`src/rtl/risc_sequencer.sv`:
```
// VeriRISC instruction sequencer: walks the eight fetch/execute phases, decodes
// opcode and zero flag into datapath strobes, adds run/step/halt control and a retired count.
module risc_sequencer #(
  parameter int CNT_W = 16
) (
  input  logic             clk,
  input  logic             rst,
  input  logic [2:0]       opcode,
  input  logic             zero,
  input  logic             run,
  input  logic             step,
  input  logic             resume,
  output logic             sel,
  output logic             mem_rd,
  output logic             load_ir,
  output logic             inc_pc,
  output logic             load_pc,
  output logic             load_ac,
  output logic             mem_wr,
  output logic             data_e,
  output logic             halt,
  output logic [2:0]       phase,
  output logic             busy,
  output logic             instr_done,
  output logic [CNT_W-1:0] instr_cnt
);

  typedef enum logic [2:0] {
    OP_HLT = 3'd0, OP_SKZ = 3'd1, OP_ADD = 3'd2, OP_AND = 3'd3,
    OP_XOR = 3'd4, OP_LDA = 3'd5, OP_STO = 3'd6, OP_JMP = 3'd7
  } opcode_t;

  // Phases share their index with the low state bits so phase is a direct slice.
  typedef enum logic [3:0] {
    S_P0 = 4'd0, S_P1 = 4'd1, S_P2 = 4'd2, S_P3 = 4'd3,
    S_P4 = 4'd4, S_P5 = 4'd5, S_P6 = 4'd6, S_P7 = 4'd7,
    S_WAIT = 4'd8, S_HALTED = 4'd9
  } state_t;

  state_t  state, state_next;
  opcode_t op;
  logic    aluop;

  assign op    = opcode_t'(opcode);
  assign aluop = (op == OP_ADD) || (op == OP_AND) || (op == OP_XOR) || (op == OP_LDA);

  always_ff @(posedge clk) begin
    if (rst) begin
      state     <= S_WAIT;
      instr_cnt <= '0;
    end else begin
      state <= state_next;
      if (instr_done) instr_cnt <= instr_cnt + CNT_W'(1);
    end
  end

  always_comb begin
    state_next = state;
    unique case (state)
      S_WAIT:   if (run || step) state_next = S_P0;
      S_P0:     state_next = S_P1;
      S_P1:     state_next = S_P2;
      S_P2:     state_next = S_P3;
      S_P3:     state_next = S_P4;
      S_P4:     state_next = (op == OP_HLT) ? S_HALTED : S_P5;
      S_P5:     state_next = S_P6;
      S_P6:     state_next = S_P7;
      S_P7:     state_next = run ? S_P0 : S_WAIT;
      S_HALTED: if (resume) state_next = S_WAIT;
      default:  state_next = S_WAIT;
    endcase
  end

  // Strobes decode straight from the registered state; a reset cycle forces them all low.
  always_comb begin
    sel        = 1'b0;
    mem_rd     = 1'b0;
    load_ir    = 1'b0;
    inc_pc     = 1'b0;
    load_pc    = 1'b0;
    load_ac    = 1'b0;
    mem_wr     = 1'b0;
    data_e     = 1'b0;
    halt       = 1'b0;
    instr_done = 1'b0;
    busy       = 1'b0;
    phase      = 3'd0;
    if (!rst) begin
      busy  = ~state[3];
      phase = state[3] ? 3'd0 : state[2:0];
      unique case (state)
        S_P0: sel = 1'b1;
        S_P1: begin
          sel    = 1'b1;
          mem_rd = 1'b1;
        end
        S_P2, S_P3: begin
          sel     = 1'b1;
          mem_rd  = 1'b1;
          load_ir = 1'b1;
        end
        S_P4: begin
          inc_pc     = 1'b1;
          halt       = (op == OP_HLT);
          instr_done = (op == OP_HLT);
        end
        S_P5: mem_rd = aluop;
        S_P6: begin
          mem_rd  = aluop;
          inc_pc  = (op == OP_SKZ) && zero;
          load_pc = (op == OP_JMP);
          data_e  = (op == OP_STO);
        end
        S_P7: begin
          mem_rd     = aluop;
          load_ac    = aluop;
          inc_pc     = (op == OP_JMP);
          load_pc    = (op == OP_JMP);
          mem_wr     = (op == OP_STO);
          data_e     = (op == OP_STO);
          instr_done = 1'b1;
        end
        S_HALTED: halt = 1'b1;
        default: ;
      endcase
    end
  end

endmodule

```
`config.mk`:
```
export PLATFORM = ihp-sg13g2
export DESIGN_NAME = risc_sequencer
export DESIGN_NICKNAME = d
export VERILOG_FILES = /design/src/rtl/risc_sequencer.sv
export SDC_FILE = /design/constraint.sdc
export NUM_CORES = 1
export LEC_CHECK = 0
export BUFFER_PORTS_ARGS = -buffer_cell sg13g2_buf_2
export CELL_PAD_IN_SITES_DETAIL_PLACEMENT = 1
export CELL_PAD_IN_SITES_GLOBAL_PLACEMENT = 1
export CORE_MARGIN = 30
export CORE_UTILIZATION = 42
export CTS_BUF_LIST = sg13g2_buf_4
export DETAILED_ROUTE_END_ITERATION = 7
export GPL_TIMING_DRIVEN = 0
export PLACE_DENSITY = 0.79
export SLEW_MARGIN = 20
export SYNTH_ARGS = -nofsm -noshare
export SYNTH_HDL_FRONTEND = slang
export SYNTH_SLANG_ARGS = --single-unit
```
`constraint.sdc`:
```
create_clock -name clk -period 1.3 [get_ports clk]
set_input_delay 0.195 -clock clk [delete_from_list [all_inputs] [get_ports clk]]
set_output_delay 0.195 -clock clk [all_outputs]
set_load 0.02 [all_outputs]
```
==> key figures, run 1 <==
Detailed routing
  • Vias: roughly 1400
  • Metal4 WL: between 70 and 80 um
  • DRT Pass-1 Iters: 4
  • Final wirelength: 6430 um
  • DRC viols: 0
  • 1st-iter DRT viols: 98
  • Wire per inst: around 26 um
  • Max Used Layer: Metal4
  • Drt via density: 5.71
  • Wl on Metal2: about 3500 um
  • Antenna-violating nets left: 0
  • Metal3 WL: ~2800 um

Die
  • Chip Height: ~130 um
  • Core Box Area: ~5300 um2
  • Starting Density: between 40 and 50%
  • Tapcell Cnt: 0
  • Die ar.: 18000 um2
  • FP Rows: 19
  • Io pins: 39
  • Die width: ~130 um

Setup path
  • Worst r2r path cells: 9
  • CP Launch Point: state[1]
  • Worst Path Required: about 1.1 ns
  • Worst path cell trace: buf_8 > buf_16 > and2_1 > nand4_1 > o21ai_1 > nand2_1 > nand2_1 > buf_2
  • R2r setup slk: 0.04 ns
  • Worst path max stage delay: 0.21 ns
  • CP Max Fanout: 5
  • CP Capture Type: primary output
  • Startpoint Class: flip-flop
  • R2R Path Start: state[0]
  • Instance count on the critical path: 8
  • CP Class: reg -> out
  • Buf+Inv Stages, Crit Path: 3
  • FF-to-FF End: instr_cnt[7]
  • CP delay by family, top: simple AND/OR/NAND/NOR gates
  • CP most frequent cell: nand2_1
  • Crit path capture: inc_pc
  • Slowest cell on crit path: dfrbpq_2
  • Critical path arrival: approximately 1.1 ns

Logic synthesis
  • Syn Std Cell Area: around 2300 um2
  • Primary FF master, synth: dfrbpq_1
  • Number of synthesized register bits: 20
  • Cell accounting for the most synthesized area: dfrbpq_1
  • Top cells by area, synth: dfrbpq_1 (42%), nor2_1 (6.0%), a21oi_1 (5.5%)
  • Yosys synthesis warning count: 1
  • Seq/Total Area, Yosys: 42.5%
  • Library cells used by synthesis: 31
  • Post-Synthesis Cells: approximately 160
  • Post-Syn Area per Cell: ~15 um2
  • Yosys top cell area share: between 40 and 50%

Global route
  • Vias in the first global route: 1395
  • Initial antenna violation count: 0
  • Total congestion overflow: 0
  • Largest net degree at the start of global routing: 9
  • Global-route wire length before repair: between 9000 and 10000 um
  • Gr usage total: ~4.6%

Final layout
  • Nets@finish: approximately 260
  • Sequential cell area: slightly below 1000 um2
  • Area delta synth->final: 41.9%
  • Fillers: around 400
  • Inserted Diodes: 0
  • Multi-input gate area: roughly 1200 um2
  • Share of cells above drive strength 1: about a third

Power and ir drop
  • Sequential fraction of design power: between 60% and 70%
  • Sw Share: between 10% and 20%
  • P per Cell Area: 375 nW/um2
  • Power Total: approximately 1.2 mW
  • Int Pwr: ~1.0 mW
  • Leakage power: 112 nW
  • Comb power frac: under 10%
  • Clock share of power: 22.4%
  • Max VDD drop: between 3 and 4 mV
  • NetSw: around 0.2 mW

Placed design
  • IO Port Bufs: 38
  • Pre-CTS setup slack: -0.174 ns
  • GP Congestion: ~0.54
  • Post-detail-place hpwl: between 4000 and 5000 um

Clocking
  • # clock sinks: 20
  • Number of CTS-inserted buffers: 5
  • Clk slew on worst S/H paths: around 0.040 ns
  • CTS tree: built
  • H-tree depth: 2
  • Root Driver: buf_4
  • Clk Latency, worst-skew pair: about 0.18 ns
  • Worst-case clock buffer depth: 2

Timing
  • Final hold viol count: 0
  • Crit share post-route: 98.8%
  • Max Slew Vio Count: 0
  • Slew HR: between 90% and 100%
  • Actual transition at the worst max-transition pin: 0.226 ns
  • Fmax: approximately 0.8 GHz
  • Max-fanout violation count: 0
  • RSZ-0062 raised after global routing: true
  • Crit path time final: ~1.3 ns
  • Final setup fails: 0
  • Fin worst setup slack: 0.0154 ns
  • Clock skew: ~0.002 ns

Min path
  • Hold Crit Class: in -> reg

Flow run
  • Max cap viols: 0

Outcome
  • Status: completed
==> cells in the final DEF (no fill, tap or decap), drive strengths merged <==
| master | synthesis | routed |
|---|---|---|
| buf | 7 | 80 |
| nor2 | 22 | 22 |
| tiehi | 1 | 20 |
| dfrbpq | 20 | 20 |
| a21oi | 16 | 16 |
| nand2 | 15 | 15 |
| o21ai | 14 | 14 |
| nand4 | 9 | 9 |
| inv | 9 | 9 |
| and2 | 8 | 8 |
| nand3 | 8 | 8 |
| xnor2 | 7 | 7 |
| nor3 | 6 | 6 |
| or3 | 3 | 3 |
| or4 | 3 | 3 |
| nand3b | 2 | 2 |
| xor2 | 2 | 2 |
| and3 | 1 | 1 |
| nor2b | 1 | 1 |
| and4 | 1 | 1 |
| or2 | 1 | 1 |
| mux2 | 1 | 1 |
| nor4 | 1 | 1 |
==> synthesized netlist by cell type, drive strengths merged (2+ instances only) <==
| cell type | instances |
|---|---|
| nand2 | 15 |
| nor2 | 22 |
| a21oi | 16 |
| o21ai | 14 |
| nand3 | 8 |
| xnor2 | 7 |
| nand3b | 2 |
| and2 | 8 |
| xor2 | 2 |
| nand4 | 9 |
| or4 | 3 |
| inv | 9 |
| buf | 7 |
| dfrbpq | 20 |
| or3 | 3 |
| nor3 | 6 |
==> tightest hold or removal path, cell delays in order <==
cell	delay, ns
buf_2	0.06
nor3_1	0.04
nor2_1	0.06
nor2_1	0.04
==> routing by layer <==
metal   global-route usage (%)  vias up
Metal1                       -      723
Metal2                    11.3      683
Metal3                    7.56       22
Metal4                       0        0
Metal5                       0        -
==> cell type report <==
type                            instances  share of cell area (%)
Multi-Input combinational cell        121                    37.4
Tie cell                               20                    4.44
Clock buffer                            5                    2.22
Inverter                                9                    1.50
Timing Repair Buffer                   68                    21.2
Sequential cell                        20                    30.1
Buffer                                  7                    3.05
==> power groups by stage <==
stage / combinational [mW] / sequential, mW / clock [mW]
floorplan: 0.0483 / 0.850 / 0
global placement: 0.0753 / 0.851 / 0
detailed placement: 0.0813 / 0.851 / 0
CTS: 0.0902 / 0.842 / 0.282
global route: 0.121 / 0.843 / 0.298
finish: 0.109 / 0.843 / 0.275
==> worst min-delay path by stage <==
stage,startpoint,cells past startpoint,slack (ns),end
2_1_floorplan,resume,3,0.33,state[0]
3_3_place_gp,instr_cnt[14],2,0.32,instr_cnt[14]
3_5_place_dp,instr_cnt[14],2,0.33,instr_cnt[14]
4_1_cts,resume,4,0.22,state[0]
5_1_grt,resume,4,0.28,state[0]
6_report,resume,4,0.24,state[0]
==> registers in the layout (all words and copies together), names as in the netlist <==
name and cells:
instr_cnt 16, state 4
==> stage by stage <==
step	instances	hold WS (ns)	setup TNS [ns]	utilization, %	instance area, um2
6_report	250	0.242	0	62.0	3270
5_1_grt	250	0.278	-0.261	62.0	3270
4_1_cts	235	0.221	0	57.3	3020
3_5_place_dp	223	0.334	-0.890	54.0	2850
3_3_place_gp	215	0.323	0	52.9	2790
2_1_floorplan	177	0.334	0	-	2440
==> timing repair <==
action                     in CTS  in global routing
hold buffers                    0                  0
setup endpoints to repair      13                 20
pin swaps                       6                 12
gates resized for setup        15                 18
setup buffers                   7                 16
hold endpoints to repair        0                  0
cloned                          0                  0
==> cells by family after synthesis <==
group	Yosys count	synth area share, %
AO/OA/AOI/OAI	30	12.3
XOR/XNOR	9	5.66
buffers and inverters	16	5.74
flip-flops	20	42.5
multiplexers	1	0.787
other	1	0.315
AND/OR/NAND/NOR	81	32.7
Note: power is estimated with default switching activity, not from simulation.
==> inputs of run 2 (changes only) <==
Settings changed: CORE_MARGIN 30 to 20.
Clock period 1.3 ns to 1.22 ns, I/O delays scaled along.
==> key figures, run 2 (synthesis gave the netlist of run 1 again) <==
Outcome
  • Status: finished, violations left
  • Failing checks: negative setup slack

Die
  • Core Box Area: around 5000 um2
  • FP Rows: 18
  • Starting Density: 45.9%
  • Tapcell Cnt: 0
  • Die width: between 100 and 150 um
  • Io pins: 39
  • Chip Height: between 100 and 150 um
  • Die ar.: between 10000 and 15000 um2

Global route
  • Gr usage total: 7.20%
  • Initial antenna violation count: 0
  • Total congestion overflow: 0
  • Global-route wire length before repair: approximately 10000 um
  • Largest net degree at the start of global routing: 9
  • Vias in the first global route: 1462

Placed design
  • DP Area: 2850 um2
  • Pre-CTS setup slack: -0.268 ns
  • IO Port Bufs: 38
  • Post-detail-place hpwl: between 4000 and 5000 um
  • GP Congestion: 0.491

Flow run
  • Max cap viols: 0

Final layout
  • Multi-input gate area: 1250 um2
  • Inserted Diodes: 0
  • Most frequent cells in the layout: buf_2 (43), buf_1 (30), tiehi (20)
  • Final core utilization: a little over two thirds
  • Share of cells above drive strength 1: a little over a third
  • Design Area, Final: between 3000 and 4000 um2
  • Nets@finish: ~280
  • Sequential cell area: 989 um2
  • Largest regs: instr_cnt: 16 flops, state: 4 flops
  • Reg with most FFs: instr_cnt
  • Area delta synth->final: 53.2%
  • Commonest non-fill, non-tap cell in the layout: buf_2
  • Max reg flops: 16
  • Fillers: ~360

Timing
  • Max-fanout violation count: 0
  • Clock skew: approximately 0.0063 ns
  • Final hold viol count: 0
  • Final setup fails: 13
  • Worst Hold Slack: about 0.23 ns
  • Actual transition at the worst max-transition pin: approximately 0.21 ns
  • Crit path time final: roughly 1.3 ns
  • Slew HR: between 90% and 100%
  • Fmax: roughly 0.77 GHz
  • RSZ-0062 raised after global routing: true
  • Fin worst setup slack: -0.0859 ns
  • Setup TNS Final: -0.521 ns
  • Crit share post-route: 107%
  • Max Slew Vio Count: 0

Clocking
  • # clock sinks: 20
  • Number of CTS-inserted buffers: 5
  • H-tree depth: 2
  • CTS tree: built
  • Worst-case clock buffer depth: 2
  • Clk Latency, worst-skew pair: around 0.19 ns
  • Hold buffers post-CTS: 0
  • Root Driver: buf_4
  • Clk slew on worst S/H paths: approximately 0.04 ns

Detailed routing
  • Vias: about 1500
  • Final wirelength: between 7000 and 8000 um
  • Drt via density: between 5 and 6
  • DRC viols: 0
  • Wire per inst: 27.4 um
  • 1st-iter DRT viols: 77
  • DRT Pass-1 Iters: 4
  • Antenna-violating nets left: 0

Setup path
  • CP Class: reg -> out
  • Worst Path Required: 1.04 ns
  • Startpoint Class: flip-flop
  • Critical path arrival: between 1 and 1.5 ns
  • CP Capture Type: primary output
  • CP Max Fanout: 3

Min path
  • Hold Crit Class: in -> reg

Power and ir drop
  • Max VDD drop: around 4.4 mV
  • Leakage power: about 84 nW
  • P per Cell Area: around 380 nW/um2
==> run 2: cell count changes in the layout (fill, tap and decap cells not counted), moves of 2 or more <==
cell,change
buf_1,+9
buf_8,+8
nor2_1,-3
nor2_2,+3
and2_1,-2
and2_2,+2
dfrbpq_1,-2
dfrbpq_2,+2
==> run 2: worst paths after layout <==
| check | from | to | slack (ns) | cells past startpoint |
|---|---|---|---|---|
| min reg2reg | instr_cnt[4] | instr_cnt[4] | 0.34 | 2 |
| max | state[2] | mem_wr | -0.09 | 8 |
| min | resume | state[0] | 0.23 | 4 |
| max reg2reg | state[2] | instr_cnt[11] | -0.06 | 9 |
==> run 2: power by group <==
part	internal [mW]	switching [mW]
clock network	0.151	0.150
logic	0.0553	0.0710
registers	0.894	0.00659
==> run 2: layout make-up <==
| class | instances | share of cell area, % |
|---|---|---|
| buffer | 6 | 2.57 |
| clock buffer | 5 | 2.05 |
| inverter | 9 | 1.39 |
| multi-input combinational | 121 | 35.4 |
| sequential | 20 | 28.0 |
| tie | 20 | 4.11 |
| timing repair buffer | 84 | 26.5 |
==> run 2: timing repair <==
| action | 4_1_cts | 5_1_grt |
|---|---|---|
| cloned | 0 | 0 |
| pin swaps | 16 | 34 |
| setup buffers | 24 | 17 |
| endpoints found under the setup margin | 22 | 23 |
| gates resized for setup | 28 | 31 |
==> run 2: routing by layer <==
| layer | wire length [um] | GRT usage, % |
|---|---|---|
| Metal5 | 0 | 0 |
| Metal4 | 239 | 0.451 |
| Metal3 | 2880 | 10.1 |
| Metal2 | 4150 | 19.5 |
==> run 2: critical path, cell delays in order (launching register included) <==
cell	delay, ns
dfrbpq_2	0.21
buf_8	0.08
and2_1	0.09
nand4_1	0.10
buf_2	0.12
buf_1	0.08
buf_8	0.08
nor3_2	0.06
buf_2	0.11
==> run 2: metrics by stage <==
| step | cells | total power, mW |
|---|---|---|
| floorplan | 177 | 0.957 |
| global placement | 215 | 0.987 |
| detailed placement | 223 | 0.994 |
| CTS | 251 | 1.31 |
| global route | 265 | 1.36 |
| finish | 265 | 1.33 |
==> inputs of run 3 (changes only) <==
Settings changed: TNS_END_PERCENT from default to 1.
==> key figures, run 3 (synthesis gave the netlist of run 1 again) <==
Setup path
  • Critical path arrival: between 1 and 1.5 ns
  • CP Capture Type: primary output
  • Startpoint Class: flip-flop
  • CP Max Fanout: 8
  • CP Class: reg -> out
  • Worst Path Required: between 1 and 1.5 ns

Die
  • Tapcell Cnt: 0
  • FP Rows: 18
  • Chip Height: roughly 110 um
  • Io pins: 39
  • Die width: approximately 110 um
  • Core Box Area: 5030 um2
  • Die ar.: between 10000 and 15000 um2
  • Starting Density: between 40% and 50%

Timing
  • Fin worst setup slack: -0.127 ns
  • Final hold viol count: 0
  • Max Slew Vio Count: 0
  • Clock skew: 0.00443 ns
  • Crit path time final: 1.35 ns
  • Crit share post-route: 110%
  • Actual transition at the worst max-transition pin: ~0.22 ns
  • Slew HR: about nine tenths
  • Max-fanout violation count: 0
  • Final setup fails: 12
  • RSZ-0062 raised after global routing: true
  • Fmax: between 0.7 and 0.8 GHz
  • Worst Hold Slack: 0.218 ns

Detailed routing
  • Wire per inst: 25.5 um
  • Vias: 1411
  • Drt via density: about 5.7
  • Final wirelength: between 6000 and 7000 um
  • Metal4 WL: approximately 25 um
  • Max Used Layer: Metal4
  • Wl on Metal2: about 3700 um
  • 1st-iter DRT viols: 32
  • DRC viols: 0
  • Antenna-violating nets left: 0
  • Metal3 WL: 2590 um
  • DRT Pass-1 Iters: 4

Clocking
  • Clk Latency, worst-skew pair: between 0.15 and 0.2 ns
  • # clock sinks: 20
  • Number of CTS-inserted buffers: 5
  • Root Driver: buf_4
  • H-tree depth: 2
  • Hold buffers post-CTS: 0
  • Worst-case clock buffer depth: 2
  • CTS tree: built
  • Clk slew on worst S/H paths: roughly 0.040 ns

Global route
  • Total congestion overflow: 0
  • Global-route wire length before repair: around 9700 um
  • Vias in the first global route: between 1000 and 1500
  • Initial antenna violation count: 0
  • Largest net degree at the start of global routing: 9
  • Gr usage total: 6.89%

Min path
  • Hold Crit Class: in -> reg

Final layout
  • Max reg flops: 16
  • Reg with most FFs: instr_cnt
  • Final core utilization: approximately 65%
  • Commonest non-fill, non-tap cell in the layout: buf_2
  • Nets@finish: approximately 260
  • Most frequent cells in the layout: buf_2 (45), tiehi (20), buf_1 (19)
  • Inserted Diodes: 0
  • Largest regs: instr_cnt: 16 flops, state: 4 flops
  • Area delta synth->final: 40.8%
  • Share of cells above drive strength 1: about a third

Placed design
  • GP Congestion: between 0.4 and 0.5
  • IO Port Bufs: 38
  • Post-detail-place hpwl: 4460 um
  • Pre-CTS setup slack: -0.268 ns

Power and ir drop
  • P per Cell Area: approximately 400 nW/um2
  • Sequential fraction of design power: around two thirds
  • Int Pwr: approximately 1.1 mW
  • Clock share of power: between 20 and 25%
  • NetSw: between 0.2 and 0.25 mW
  • Max VDD drop: 2.94 mV
  • Sw Share: about 16%
  • Comb power frac: under 10%
  • Leakage power: roughly 100 nW
  • Power Total: between 1 and 1.5 mW

Flow run
  • Max cap viols: 0

Outcome
  • Status: finished, violations left
  • Failing checks: negative setup slack
## run 3: worst paths after layout
kind,startpoint,to,slack (ns),cells past startpoint
setup / recovery,state[1],inc_pc,-0.13,8
hold / removal,resume,state[0],0.22,4
setup reg to reg,state[0],instr_cnt[15],-0.03,10
hold reg to reg,instr_cnt[9],instr_cnt[9],0.34,2
## run 3: repair_timing
item / 4_1_cts / 5_1_grt
setup endpoints to repair: 22 / 21
gates cloned: 0 / 0
setup buffers: 17 / 3
pin swaps: 19 / 6
gates resized for setup: 27 / 7
## run 3: through the flow
step	setup TNS, ns	area (um2)	std cells
final	-0.454	3250	248
after global routing	-1.51	3250	248
after global placement	-0.00443	2790	215
after CTS	-0.121	3210	245
after detailed placement	-1.86	2850	223
after floorplan	0	2440	177
## run 3: cell type report
type	instances	area [um2]
Fill cell	370	1780
Multi-Input combinational cell	121	1220
Sequential cell	20	989
Timing Repair Buffer	66	675
Tie cell	20	145
Buffer	7	99.8
Clock buffer	5	72.6
Inverter	9	49.0
## run 3: layer usage
metal | vias up | GRT usage, %
Metal1 | 723 | -
Metal2 | 677 | 18.7
Metal3 | 11 | 9.97
Metal4 | 0 | 0
Metal5 | - | 0
## run 3: power by group through the flow
stage | Sequential [mW] | Clock [mW] | Combinational (mW)
after floorplan | 0.906 | 0 | 0.0515
after global placement | 0.907 | 0 | 0.0799
after detailed placement | 0.907 | 0 | 0.0872
after CTS | 0.898 | 0.304 | 0.112
after global routing | 0.899 | 0.327 | 0.129
final | 0.899 | 0.296 | 0.118
## run 3: worst max-delay path, stage by stage (launching register included)
cell and delay (ns):
dfrbpq_2 0.20, buf_8 0.08, buf_16 0.07, and2_1 0.08
nand4_1 0.17, o21ai_1 0.16, nand2_1 0.08, nand2_1 0.04
buf_2 0.10
